### src/rtl/decode_lock_window.sv
// Lock-mask window decoder: scans a tap lock mask one bit per cycle and reports
// the longest contiguous run of locked taps (min, max, range, centre), optionally circular.
//
// state | meaning
// IDLE  | waiting for start; results held
// SCAN  | one mask bit per cycle, tracking current and best runs
// FINAL | convert best run into tap outputs, pulse done_out
// DONE  | one cycle of recovery before accepting the next start
module decode_lock_window #(
  parameter int MASK_W    = 32,
  parameter bit WRAP_EN   = 1'b0,
  parameter int MIN_RANGE = 1,
  localparam int IDX_W    = $clog2(MASK_W),
  localparam int RNG_W    = $clog2(MASK_W + 1)
) (
  input  logic              px_clk,
  input  logic              px_reset_n,
  input  logic              start,
  input  logic              clear,
  input  logic [MASK_W-1:0] lock_mask_din,
  output logic              busy_out,
  output logic [IDX_W-1:0]  delay_min_dout,
  output logic [IDX_W-1:0]  delay_max_dout,
  output logic [RNG_W-1:0]  delay_range_dout,
  output logic [IDX_W-1:0]  delay_center_dout,
  output logic              valid_out,
  output logic              done_out
);

  localparam int SCAN_N = WRAP_EN ? (2 * MASK_W - 1) : MASK_W;
  localparam int CNT_W  = $clog2(2 * MASK_W);

  localparam logic [CNT_W-1:0] SCAN_LAST = CNT_W'(SCAN_N - 1);
  localparam logic [IDX_W-1:0] TAP_LAST  = IDX_W'(MASK_W - 1);
  localparam logic [RNG_W-1:0] LEN_MAX   = RNG_W'(MASK_W);
  localparam logic [RNG_W-1:0] LEN_OK    = RNG_W'(MIN_RANGE);
  localparam logic [RNG_W:0]   ONE_S     = (RNG_W + 1)'(1);
  localparam logic [RNG_W:0]   MASK_S    = (RNG_W + 1)'(MASK_W);

  typedef enum logic [1:0] {IDLE, SCAN, FINAL, DONE} state_t;

  state_t             state;
  logic [MASK_W-1:0]  mask_q;
  logic [CNT_W-1:0]   scan_cnt;
  logic [IDX_W-1:0]   tap;
  logic [RNG_W-1:0]   cur_len;
  logic [IDX_W-1:0]   cur_start;
  logic [RNG_W-1:0]   best_len;
  logic [IDX_W-1:0]   best_start;

  logic               bit_now;
  logic [RNG_W-1:0]   len_nxt;
  logic [IDX_W-1:0]   start_nxt;
  logic               take_best;

  logic [RNG_W:0]     start_s;
  logic [RNG_W:0]     last_ofs;
  logic [RNG_W:0]     end_raw;
  logic [RNG_W:0]     mid_raw;
  logic [IDX_W-1:0]   max_tap;
  logic [IDX_W-1:0]   mid_tap;

  // Run tracking; run length saturates at MASK_W so the second wrap pass cannot outgrow a full ring.
  always_comb begin
    bit_now   = mask_q[tap];
    len_nxt   = '0;
    start_nxt = cur_start;
    if (bit_now) begin
      if (cur_len == '0) start_nxt = tap;
      len_nxt = (cur_len == LEN_MAX) ? cur_len : cur_len + 1'b1;
    end
    take_best = (len_nxt > best_len);
  end

  // Both sums stay below 2*MASK_W, so one conditional subtract gives the modulo for any MASK_W.
  always_comb begin
    start_s  = (RNG_W + 1)'(best_start);
    last_ofs = {1'b0, best_len} - ONE_S;
    end_raw  = start_s + last_ofs;
    mid_raw  = start_s + (last_ofs >> 1);
    if (end_raw >= MASK_S) end_raw = end_raw - MASK_S;
    if (mid_raw >= MASK_S) mid_raw = mid_raw - MASK_S;
    max_tap  = IDX_W'(end_raw);
    mid_tap  = IDX_W'(mid_raw);
  end

  always_ff @(posedge px_clk or negedge px_reset_n) begin
    if (!px_reset_n) begin
      state             <= IDLE;
      mask_q            <= '0;
      scan_cnt          <= '0;
      tap               <= '0;
      cur_len           <= '0;
      cur_start         <= '0;
      best_len          <= '0;
      best_start        <= '0;
      busy_out          <= 1'b0;
      delay_min_dout    <= '0;
      delay_max_dout    <= '0;
      delay_range_dout  <= '0;
      delay_center_dout <= '0;
      valid_out         <= 1'b0;
      done_out          <= 1'b0;
    end else begin
      done_out <= 1'b0;
      if (clear) begin
        state    <= IDLE;
        busy_out <= 1'b0;
      end else begin
        case (state)
          IDLE: begin
            if (start) begin
              mask_q     <= lock_mask_din;
              scan_cnt   <= SCAN_LAST;
              tap        <= '0;
              cur_len    <= '0;
              cur_start  <= '0;
              best_len   <= '0;
              best_start <= '0;
              busy_out   <= 1'b1;
              state      <= SCAN;
            end
          end
          SCAN: begin
            cur_len   <= len_nxt;
            cur_start <= start_nxt;
            if (take_best) begin
              best_len   <= len_nxt;
              best_start <= start_nxt;
            end
            tap <= (tap == TAP_LAST) ? '0 : tap + 1'b1;
            if (scan_cnt == '0) state <= FINAL;
            else                scan_cnt <= scan_cnt - 1'b1;
          end
          FINAL: begin
            delay_range_dout <= best_len;
            if (best_len == '0) begin
              delay_min_dout    <= '0;
              delay_max_dout    <= '0;
              delay_center_dout <= '0;
              valid_out         <= 1'b0;
            end else begin
              delay_min_dout    <= best_start;
              delay_max_dout    <= max_tap;
              delay_center_dout <= mid_tap;
              valid_out         <= (best_len >= LEN_OK);
            end
            done_out <= 1'b1;
            busy_out <= 1'b0;
            state    <= DONE;
          end
          DONE: begin
            state <= IDLE;
          end
          default: state <= IDLE;
        endcase
      end
    end
  end

endmodule

### config.mk
export PLATFORM = asap7
export DESIGN_NAME = decode_lock_window
export DESIGN_NICKNAME = d
export VERILOG_FILES = /design/src/rtl/decode_lock_window.sv
export SDC_FILE = /design/constraint.sdc
export NUM_CORES = 1
export LEC_CHECK = 0
export ABC_AREA = 0
export BUFFER_PORTS_ARGS = -buffer_cell BUFx2_ASAP7_75t_R
export CORE_ASPECT_RATIO = 0.8
export CORE_MARGIN = 0.5
export CORE_UTILIZATION = 55
export CORNER = BC
export CTS_CLUSTER_DIAMETER = 40
export DETAILED_ROUTE_END_ITERATION = 6
export GPL_TIMING_DRIVEN = 0
export PLACE_DENSITY = 0.77
export SLEW_MARGIN = 25
export SYNTH_ARGS = -nofsm -noshare
export SYNTH_HDL_FRONTEND = slang
export SYNTH_SLANG_ARGS = --single-unit
### constraint.sdc
# times in ps, capacitances in fF
create_clock -name px_clk -period 323 [get_ports px_clk]
set_input_delay 16.15 -clock px_clk [delete_from_list [all_inputs] [get_ports px_clk]]
set_output_delay 16.15 -clock px_clk [all_outputs]
set_load 2 [all_outputs]
==> metrics.txt, run 1 <==
status finished clean; most used cells in the layout excluding fill and tap cells 183 x BUFx2, 91 x DFFASRHQNx1, 91 x TIEHIx1; count of instances resized after the clock tree is built 0; Switching Power 585 µW; drt initial violations 135; Post-Synthesis Cell Area 73.3 µm²; Largest stage delay, worst path 41 ps; max-cap violations 0; worst reg-to-reg path cell count 12; Post-DP Area 83.8 µm²; Worst Hold Endpoint mask_q[4]$_DFFE_PN0P_; cell-by-cell trace of the critical path BUFx3 -> INVx1 -> NAND2x1 -> OA221x2 -> AOI221x1 -> OR2x2 -> BUFx6f -> AOI221x1 -> AO211x2 -> BUFx6f -> NAND2x1 -> OA21x2; Total Negative Setup Slacks 0 ps; clock-pin slew of the registers on the worst-case setup and hold paths 22 ps; worst supply voltage drop on vdd 6.12 mV; setup repair after global routing missed its margin false; Die Span Y 11.3 µm; Core Area 132 µm²; clk_skew 4.21 ps; combinational power share 48.5%; routed wire length 1.42 mm; clock power share 17.2%; final clock period utilization by the worst path 94.1%; post-synth cell types 36; area enclosed by the die boundary 158 µm²; Via Count 5550; leakage power 0.0462 µW; cell depth of the worst hold path 4; Crit path required time 359 ps; total routing resource utilization after global routing 11.4%; Seq/Total Area, Yosys 47.1%; maximum buffer depth of the clock tree 2; worst min path class input pin to flip-flop; slew margin rel. 71.7%; proportion of power drawn by flip-flops and latches 34.3%; Final Slew Violations 0; total power divided by cell area 16000 mW/mm²; reg-to-reg startpoint tap[2]$_DFFE_PN0P_; commonest non-fill, non-tap cell in the layout BUFx2; root cell of the clock tree BUFx4; clock network latency to the later pin of the worst-skew pair 50 ps; HP Start lock_mask_din[4]; Final GP Congestion 0.551; pin count of the biggest net entering global routing 92; switching fraction of total power 39.2%; Pint 907 µW; # nets final 795; Final Setup Violations 0; initial standard-cell utilization of the core 55.6%; Syn Inst Count 493; area delta synth->final 27.2%; Worst Setup End Kind flip-flop; area of all placed cells without fillers 93.2 µm²; First-pass DRT Iterations 4; via-per-instance ratio 6.65; CTS H-Tree Depth 3; destination of the worst register-to-register timing path best_len[0]$_DFFE_PN0P_; Yosys warnings 1; Remaining DRCs 0; share of post-route cells with drive strength above 1 38.7%; final hold violations 0; standard cell with the maximum stage delay on the critical path DFFASRHQNx1; clock net sink count 91; CTS tree done; Num CTS Buffers 9; CP max FO 10; row count 38; hpwl dp 951 µm; Worst-Margin Slew 90.5 ps; register bit total from synthesis 91; post-route insts no fill 834; kind of critical path flip-flop to flip-flop; I/O Pins 60; fill cell count 672; number of global-route vias before repair 4862; clock period minus worst slack 304 ps; post-synthesis area per instance 0.149 µm²; remaining number of nets flagged by the antenna check after routing 0; startpoint kind of the worst setup timing path flip-flop; fmax 3.29 GHz; input/output buffers 59; dpl cells 718; GRT overflow 0; n_diodes 0; WL/cell 1.70 µm; Finished Core Util 70.7%; arrival time worst endpoint 340 ps; wire length of the first global-routing pass 2.28 mm; setup slack on the worst flop-to-flop path 19 ps; Die X-Extent 13.9 µm
==> worst max-delay path by stage <==
stage                             startpoint                         to  slack, ps  depth (start not counted)
after floorplan           tap[0]$_DFFE_PN0P_  best_start[2]$_DFFE_PN0P_         49                         12
after global placement    tap[2]$_DFFE_PN0P_    best_len[2]$_DFFE_PN0P_         28                         12
after detailed placement  tap[2]$_DFFE_PN0P_    best_len[4]$_DFFE_PN0P_         27                         12
after CTS                 tap[2]$_DFFE_PN0P_    best_len[4]$_DFFE_PN0P_         22                         12
after global routing      tap[2]$_DFFE_PN0P_    best_len[2]$_DFFE_PN0P_          9                         12
final                     tap[2]$_DFFE_PN0P_    best_len[0]$_DFFE_PN0P_         19                         12
==> area by class of cell <==
cell class,count,area [µm²],area share [%]
Tie cell,91,3.98,4.27
Clock inverter,5,0.437,0.469
Sequential cell,91,34.5,37.0
Buffer,33,2.95,3.16
Clock buffer,11,1.22,1.31
Inverter,60,2.62,2.82
Tap cell,76,2.22,2.38
Multi-Input combinational cell,308,33.2,35.6
Timing Repair Buffer,159,12.1,13.0
==> state kept, by name, indices dropped and copies added, names as in the netlist <==
register	flops
cur_len	6
delay_min_dout	5
mask_q	32
busy_out	1
valid_out	1
tap	5
state	2
best_len	6
cur_start	5
delay_range_dout	6
scan_cnt	6
best_start	5
delay_center_dout	5
delay_max_dout	5
done_out	1
==> worst max-delay path, delay by kind of cell, from the launching register on <==
kind	cells	cell delay, ps
flops	1	41
simple gates	3	51
buf+inv	4	82
compound gates	5	110
==> power groups by stage <==
| stage | Clock, µW | Sequential (µW) | Combinational, µW |
|---|---|---|---|
| 2_1_floorplan | 0 | 511 | 603 |
| 3_3_place_gp | 0 | 522 | 672 |
| 3_5_place_dp | 0 | 523 | 678 |
| 4_1_cts | 256 | 512 | 714 |
| 5_1_grt | 270 | 517 | 753 |
| 6_report | 256 | 512 | 724 |
==> timing repair <==
action,CTS,global route
hold endpoints to repair,37,35
setup buffers,0,0
hold buffers,86,12
==> cells in the mapped netlist, drive strengths merged <==
library cell | instances | share of area (%)
AND5 | 2 | 0.32
AND2 | 19 | 2.3
AO211 | 1 | 0.32
OR4 | 3 | 0.42
AO32 | 2 | 0.32
DFFASRHQN | 91 | 47
INV | 60 | 3.6
BUF | 33 | 4.0
OA211 | 15 | 2.4
AND4 | 2 | 0.28
NOR2 | 43 | 5.1
OA21 | 27 | 3.8
AO221 | 4 | 0.80
XOR2 | 8 | 1.8
AO22 | 1 | 0.18
XNOR2 | 6 | 1.3
FA | 6 | 1.7
TIEHI | 1 | 0.060
AND3 | 12 | 1.4
NAND3 | 3 | 0.84
AOI211 | 1 | 0.24
OR2 | 4 | 0.48
AO21 | 57 | 6.8
AOI221 | 3 | 0.84
OAI21 | 10 | 1.6
OR3 | 8 | 0.95
AOI21 | 5 | 0.80
AOI22 | 3 | 0.60
NAND2 | 40 | 4.8
OAI22 | 19 | 3.8
OA221 | 4 | 1.3
==> routing by layer <==
metal / routed length [µm] / share of wire [%] / up-vias / track usage (%)
M1: - / - / 2062 / -
M2: 532 / 38 / 3070 / 27.5
M3: 703 / 50 / 371 / 22.4
M4: 149 / 11 / 47 / 3.66
M5: 30 / 2.1 / 0 / 2.41
M6: 0 / 0 / 0 / 0
M7: 0 / 0 / - / 0
==> cells by family (layout without fill, tap and decap cells) <==
| group | after synthesis | count (layout) | synth area share, % |
|---|---|---|---|
| simple gates | 136 | 136 | 16.9 |
| other cells | 1 | 91 | 0.0597 |
| buf+inv | 93 | 268 | 7.60 |
| flops | 91 | 91 | 47.1 |
| fa+ha+maj | 6 | 6 | 1.67 |
| compound gates | 152 | 152 | 23.7 |
| xor+xnor | 14 | 14 | 3.06 |
==> through the flow <==
step                      hold WS (ps)  setup slack, ps  total power (µW)
after detailed placement          30.9             27.0              1200
after global routing           0.00409             9.05              1540
after global placement            30.8             27.9              1190
after CTS                       0.0183             22.2              1480
final                             1.41             18.9              1490
after floorplan                 -0.753             48.7              1110
No activity file was read; power rests on OpenSTA's default activity.
==> inputs of run 2 (changes only) <==
--- a/config.mk
+++ b/config.mk
@@ -9,12 +9,11 @@
 export BUFFER_PORTS_ARGS = -buffer_cell BUFx2_ASAP7_75t_R
 export CORE_ASPECT_RATIO = 0.8
 export CORE_MARGIN = 0.5
-export CORE_UTILIZATION = 55
+export CORE_UTILIZATION = 36
 export CORNER = BC
 export CTS_CLUSTER_DIAMETER = 40
 export DETAILED_ROUTE_END_ITERATION = 6
 export GPL_TIMING_DRIVEN = 0
-export PLACE_DENSITY = 0.77
 export SLEW_MARGIN = 25
 export SYNTH_ARGS = -nofsm -noshare
 export SYNTH_HDL_FRONTEND = slang
==> run 2 against run 1 <==
  * Via count down 3.2%
  * Sequential cell count unchanged
  * Critical path depth unchanged
  * Utilization down 24 points
  * Fmax down 1.8%
  * Worst hold slack better by 1.0 ps
  * Total power down 0.69%
  * Count of clock-buffer cells in the layout up 2
  * Routed wire length up 2.1%
  * Critical endpoint unchanged
  * Critical path type unchanged
  * Cell area up 0.30%
  * Die area up 48%
  * Clock power down 2%
==> metrics.txt, run 2 (same netlist as run 1, synthesis figures left out) <==
status finished clean; setup slack after layout 13.2 ps (-5.72 ps); CTS H-Tree Depth 3 (unchanged); cts-stage hold buffer count 83 (-3.5%); Final Setup Violations 0 (unchanged); area of combinational cells with multiple inputs 33.2 µm² (unchanged); M4 Resource Use GR 2.48% (-1.2 points); Core Area 201 µm² (+53%); clock power share 17.0% (-0.2 points); Final Slew Violations 0 (unchanged); clock period minus worst slack 310 ps (+5.72 ps); total power divided by cell area 15800 mW/mm² (-0.98%); fmax 3.23 GHz (-1.8%); Final GP Congestion 0.536 (-2.8%); clock-pin slew of the registers on the worst-case setup and hold paths 20 ps (-2 ps); WL/cell 1.70 µm (+0.32%); pin count of the biggest net entering global routing 92 (unchanged); dpl cells 736 (+2.5%); arrival time worst endpoint 346 ps (+7 ps); Num CTS Buffers 9 (unchanged); input/output buffers 59 (unchanged); clock net sink count 91 (unchanged); via-per-instance ratio 6.33 (-4.9%); leakage power 0.0461 µW (-0.31%); GR peak layer M2; routed wire length 1.45 mm (+2.1%); hpwl dp 1.00 mm (+5.4%); wire length of the first global-routing pass 2.37 mm (+4.3%); startpoint kind of the worst setup timing path flip-flop; Total Negative Setup Slacks 0 ps (unchanged); Crit path required time 360 ps (about the same); setup repair after global routing missed its margin false; Final Hold Slack 2.44 ps (+1.04 ps); worst supply voltage drop on vdd 5.69 mV (-6.9%); Switching Power 573 µW (-2.0%); Worst Setup End Kind flip-flop; final hold violations 0 (unchanged); M2 track demand over resource 19.2% (-8.3 points); proportion of power drawn by flip-flops and latches 34.5% (+0.2 points); Die X-Extent 17.0 µm (+22%); fill cell count 1049 (+56%); worst min path class input pin to flip-flop; Via Count 5371 (-3.2%); count of instances resized after the clock tree is built 0 (unchanged); max-cap violations 0 (unchanged); CP max FO 10 (unchanged); commonest non-fill, non-tap cell in the layout BUFx2; clock network latency to the later pin of the worst-skew pair 50 ps (about the same); row count 47 (+24%); share of post-route cells with drive strength above 1 38.4% (-0.24 points); I/O Pins 60 (unchanged); remaining number of nets flagged by the antenna check after routing 0 (unchanged); Reg area 34.5 µm² (unchanged); Worst-Margin Slew 83.2 ps (-7.28 ps); area delta synth->final 27.5%; combinational power share 48.5% (about the same); drt initial violations 81 (-40%); number of global-route vias before repair 5074 (+4.4%); Pint 908 µW (+0.14%); CTS tree done; First-pass DRT Iterations 4 (unchanged); placement-stage worst setup slack 22.2 ps (-4.79 ps); post-route insts no fill 849 (+1.8%); clk_skew 3.66 ps (-0.548 ps); global-route track usage on M3 14.9% (-7.5 points); Die Span Y 13.8 µm (+22%); number of flip-flops in the largest register 32 (unchanged); total routing resource utilization after global routing 7.78% (-3.6 points); post-CTS setup buffer count 0 (unchanged); n_diodes 0 (unchanged); kind of critical path flip-flop to flip-flop; switching fraction of total power 38.7% (-0.51 points); most used cells in the layout excluding fill and tap cells 182 x BUFx2, 91 x DFFASRHQNx1, 91 x TIEHIx1; root cell of the clock tree BUFx4; maximum buffer depth of the clock tree 2 (unchanged); slew margin rel. 74.0% (+2.3 points); # nets final 792 (-0.38%); initial standard-cell utilization of the core 36.4% (-19 points); Remaining DRCs 0 (unchanged); final clock period utilization by the worst path 95.9% (+1.8 points); GRT overflow 0 (unchanged); Top reg by flops mask_q; area enclosed by the die boundary 233 µm² (+48%)
==> run 2: changes by cell type in the layout (fill, tap and decap cells not counted), sizes merged <==
cell and change:
INV -2, BUF -1
==> run 2: per-stage QoR <==
| stage | area (µm²) | util, % | power [µW] |
|---|---|---|---|
| after floorplan | 77.2 | - | 1110 |
| after global placement | 84.3 | 41.8 | 1200 |
| after detailed placement | 84.3 | 41.8 | 1200 |
| after CTS | 92.0 | 45.7 | 1480 |
| after global routing | 93.5 | 46.4 | 1540 |
| final | 93.5 | 46.4 | 1480 |
==> run 2: layout make-up <==
class	instances	area share, %
Sequential cell	91	36.9
Multi-Input combinational cell	308	35.5
Timing Repair Buffer	156	12.7
Tie cell	91	4.26
Buffer	33	3.15
Tap cell	94	2.93
Inverter	60	2.81
Clock buffer	13	1.47
Clock inverter	3	0.281
==> run 2: final timing paths <==
check / startpoint / end / slack, ps / cells past startpoint
min in group asynchronous: px_reset_n / delay_center_dout[0]$_DFFE_PN0P_ / 8 / 5
max: tap[2]$_DFFE_PN0P_ / best_len[0]$_DFFE_PN0P_ / 13 / 12
max in group asynchronous: px_reset_n / mask_q[25]$_DFFE_PN0P_ / 273 / 5
max reg2reg: tap[2]$_DFFE_PN0P_ / best_len[0]$_DFFE_PN0P_ / 13 / 12
min: lock_mask_din[11] / mask_q[11]$_DFFE_PN0P_ / 2 / 4
min reg2reg: scan_cnt[5]$_DFFE_PN0P_ / scan_cnt[5]$_DFFE_PN0P_ / 38 / 1
==> run 2: power groups by stage <==
stage / Sequential [µW] / Combinational [µW] / Clock [µW]
3_5_place_dp: 523 / 681 / 0
4_1_cts: 513 / 714 / 257
5_1_grt: 517 / 752 / 269
2_1_floorplan: 511 / 603 / 0
3_3_place_gp: 523 / 675 / 0
6_report: 511 / 719 / 252
==> run 2: critical path, stage by stage (launching register included) <==
cell and delay [ps]:
DFFASRHQNx1 41, BUFx3 21, INVx1 26, NAND2x1 23
OA221x2 33, AOI221x1 19, OR2x2 20, BUFx6f 16
AOI221x1 17, AO211x2 27, BUFx6f 20, NAND2x1 9
OA21x2 17
==> run 2: routing by layer <==
layer,wire (µm),share of wire [%]
M2,612,42
M3,696,48
M4,110,7.6
M5,25,1.7
M6,0,0
M7,0,0
==> inputs of run 3 (changes only) <==
==> constraint.sdc (replaced) <==
# times in ps, capacitances in fF
create_clock -name px_clk -period 300 [get_ports px_clk]
set_input_delay 15 -clock px_clk [delete_from_list [all_inputs] [get_ports px_clk]]
set_output_delay 15 -clock px_clk [all_outputs]
set_load 2 [all_outputs]
==> run 3 against run 2 <==
  * Clock power rose by 7.9%
  * Worst hold slack lost 0.79 ps
  * Register-to-register slack lost 4 ps
  * Global-route usage increased by 0.075 points
  * Total power increased by 8.7%
  * Die area unchanged
  * Count of clock-buffer cells in the layout stayed put
  * Sequential cell count did not move
  * Non-clock buffer count grew 8
  * Combinational power is 9.6% higher
  * Clock skew is 0.14 ps higher
  * Sequential power up 7.6%
  * Largest cell class unchanged
==> metrics.txt, run 3 (same netlist as run 1, synthesis figures left out) <==
hpwl dp 1.00 mm (unchanged); number of flip-flops in the largest register 32 (unchanged); area enclosed by the die boundary 233 µm² (unchanged); First-pass DRT Iterations 4 (unchanged); arrival time worst endpoint 327 ps (-19 ps); n_diodes 0 (unchanged); worst min path class input pin to flip-flop; pin count of the biggest net entering global routing 92 (unchanged); critical path buffer and inverter count 4 (unchanged); root cell of the clock tree BUFx4; fill cell count 1056 (+0.67%); clock period minus worst slack 291 ps (-19.2 ps); slew margin rel. 74.8% (+0.78 points); setup repair after global routing missed its margin false; final clock period utilization by the worst path 96.9% (+0.94 points); clock net sink count 91 (unchanged); clk_skew 3.80 ps (+0.143 ps); # nets final 800 (+1.0%); worst supply voltage drop on vdd 6.13 mV (+7.7%); HP Start lock_mask_din[10]; Top reg by flops mask_q; via-per-instance ratio 6.31 (-0.27%); CTS H-Tree Depth 3 (unchanged); drt initial violations 76 (-6.2%); Worst Setup End Kind flip-flop; Routed M4 length 108 µm (-1.8%); area of all placed cells without fillers 94.2 µm² (+0.76%); Final GP Congestion 0.536 (unchanged); cell depth of the worst hold path 4 (unchanged); routed wire length 1.45 mm (+0.55%); Crit path required time 337 ps (-23 ps); commonest non-fill, non-tap cell in the layout BUFx2; destination of the worst register-to-register timing path best_len[0]$_DFFE_PN0P_; cell-by-cell trace of the critical path BUFx6f -> BUFx12f -> NAND2x1 -> OA211x2 -> OAI21x1 -> AOI221x1 -> BUFx3 -> AO221x1 -> NAND3x1 -> AO211x2 -> BUFx6f -> OA21x2; share of post-route cells with drive strength above 1 39.2% (+0.78 points); total routing resource utilization after global routing 7.85% (+0.075 points); most used cells in the layout excluding fill and tap cells 186 x BUFx2, 91 x DFFASRHQNx1, 91 x TIEHIx1; fmax 3.44 GHz (+6.6%); max-cap violations 0 (unchanged); Core Area 201 µm² (unchanged); Die Span Y 13.8 µm (unchanged); setup slack on the worst flop-to-flop path 9 ps (-4 ps); wire length of the first global-routing pass 2.40 mm (+0.97%); Power Total 1610 µW (+8.7%); kind of critical path flip-flop to flip-flop; initial standard-cell utilization of the core 36.4% (unchanged); maximum buffer depth of the clock tree 2 (unchanged); total power divided by cell area 17100 mW/mm² (+7.8%); reg-to-reg startpoint tap[0]$_DFFE_PN0P_; WL M3 696 µm (unchanged); input/output buffers 59 (unchanged); cell repeated most along the worst path BUFx6f; status finished clean; dominant delay contributor by cell family on the critical path compound AO/OA/AOI/OAI gates; clock-pin slew of the registers on the worst-case setup and hold paths 20 ps (about the same); Final Slew Violations 0 (unchanged); Via Count 5407 (+0.67%); Num CTS Buffers 9 (unchanged); remaining number of nets flagged by the antenna check after routing 0 (unchanged); M2 Wirelength 617 µm (+0.82%); GRT overflow 0 (unchanged); standard cell with the maximum stage delay on the critical path DFFASRHQNx1; CTS tree done; clock network latency to the later pin of the worst-skew pair 50 ps (about the same); CP max FO 10 (unchanged); row count 47 (unchanged); Worst-Margin Slew 80.7 ps (-2.50 ps); Final Setup Violations 0 (unchanged); Post-DP Area 84.3 µm² (unchanged); WL/cell 1.70 µm (-0.39%); number of global-route vias before repair 5120 (+0.91%); Die X-Extent 17.0 µm (unchanged); worst reg-to-reg path cell count 12 (unchanged); leakage power 0.0466 µW (+1.3%); Largest stage delay, worst path 48 ps (+7 ps); area delta synth->final 28.5%; startpoint kind of the worst setup timing path flip-flop; Worst Hold Endpoint mask_q[10]$_DFFE_PN0P_; Remaining DRCs 0 (unchanged); final hold violations 0 (unchanged); I/O Pins 60 (unchanged)
[run 3: worst reg2reg max path, stage delays in order (launching register included)]
cell,delay (ps)
DFFASRHQNx1,48
BUFx6f,18
BUFx12f,20
NAND2x1,7
OA211x2,28
OAI21x1,15
AOI221x1,21
BUFx3,19
AO221x1,23
NAND3x1,13
AO211x2,27
BUFx6f,18
OA21x2,20
[run 3: final cells by class]
class	count	area (µm²)	share of cell area (%)
Buffer	33	3.03	3.22
Clock buffer	13	1.37	1.45
Clock inverter	3	0.262	0.279
Inverter	60	2.64	2.80
Multi-Input combinational cell	308	33.2	35.2
Sequential cell	91	34.5	36.6
Tap cell	94	2.74	2.91
Tie cell	91	3.98	4.22
Timing Repair Buffer	164	12.5	13.3
[run 3: repair_timing]
| action | in CTS | in global routing |
|---|---|---|
| setup buffers | 0 | 2 |
| pin swaps | 0 | 1 |
| hold buffers | 96 | 5 |
| setup endpoints to repair | 10 | 11 |
| resized for setup | 1 | 3 |
| endpoints found under the hold margin | 36 | 28 |
[run 3: worst max-delay path by stage]
stage	startpoint	to	slack, ps	cells after the start
after detailed placement	tap[2]$_DFFE_PN0P_	best_len[2]$_DFFE_PN0P_	-0.8	12
after floorplan	tap[0]$_DFFE_PN0P_	best_start[2]$_DFFE_PN0P_	26	12
after CTS	tap[0]$_DFFE_PN0P_	best_len[0]$_DFFE_PN0P_	1	12
final	tap[0]$_DFFE_PN0P_	best_len[0]$_DFFE_PN0P_	9	12
after global routing	tap[0]$_DFFE_PN0P_	best_len[0]$_DFFE_PN0P_	2	12
after global placement	tap[2]$_DFFE_PN0P_	best_start[2]$_DFFE_PN0P_	0.1	12
[run 3: where the power goes]
part,switching [µW],internal (µW)
Sequential,77.1,473
Combinational,385,403
Clock,158,113
Total,621,989
[run 3: stage by stage]
stage	util (%)	hold slack [ps]	setup slack (ps)	instances	setup TNS, ps
2_1_floorplan	-	-1.90	25.7	583	0
3_3_place_gp	41.8	29.7	0.107	736	0
3_5_place_dp	41.8	30.0	-0.785	736	-1.74
4_1_cts	46.1	0.213	1.10	848	0
5_1_grt	46.8	0.157	2.27	857	0
6_report	46.8	1.65	9.43	857	0
[run 3: metal layers]
layer,track usage [%],up-vias
M6,0,0
M5,1.54,2
M4,2.46,47
M3,15.1,261
M7,0,-
M1,-,2072
M2,19.4,3025
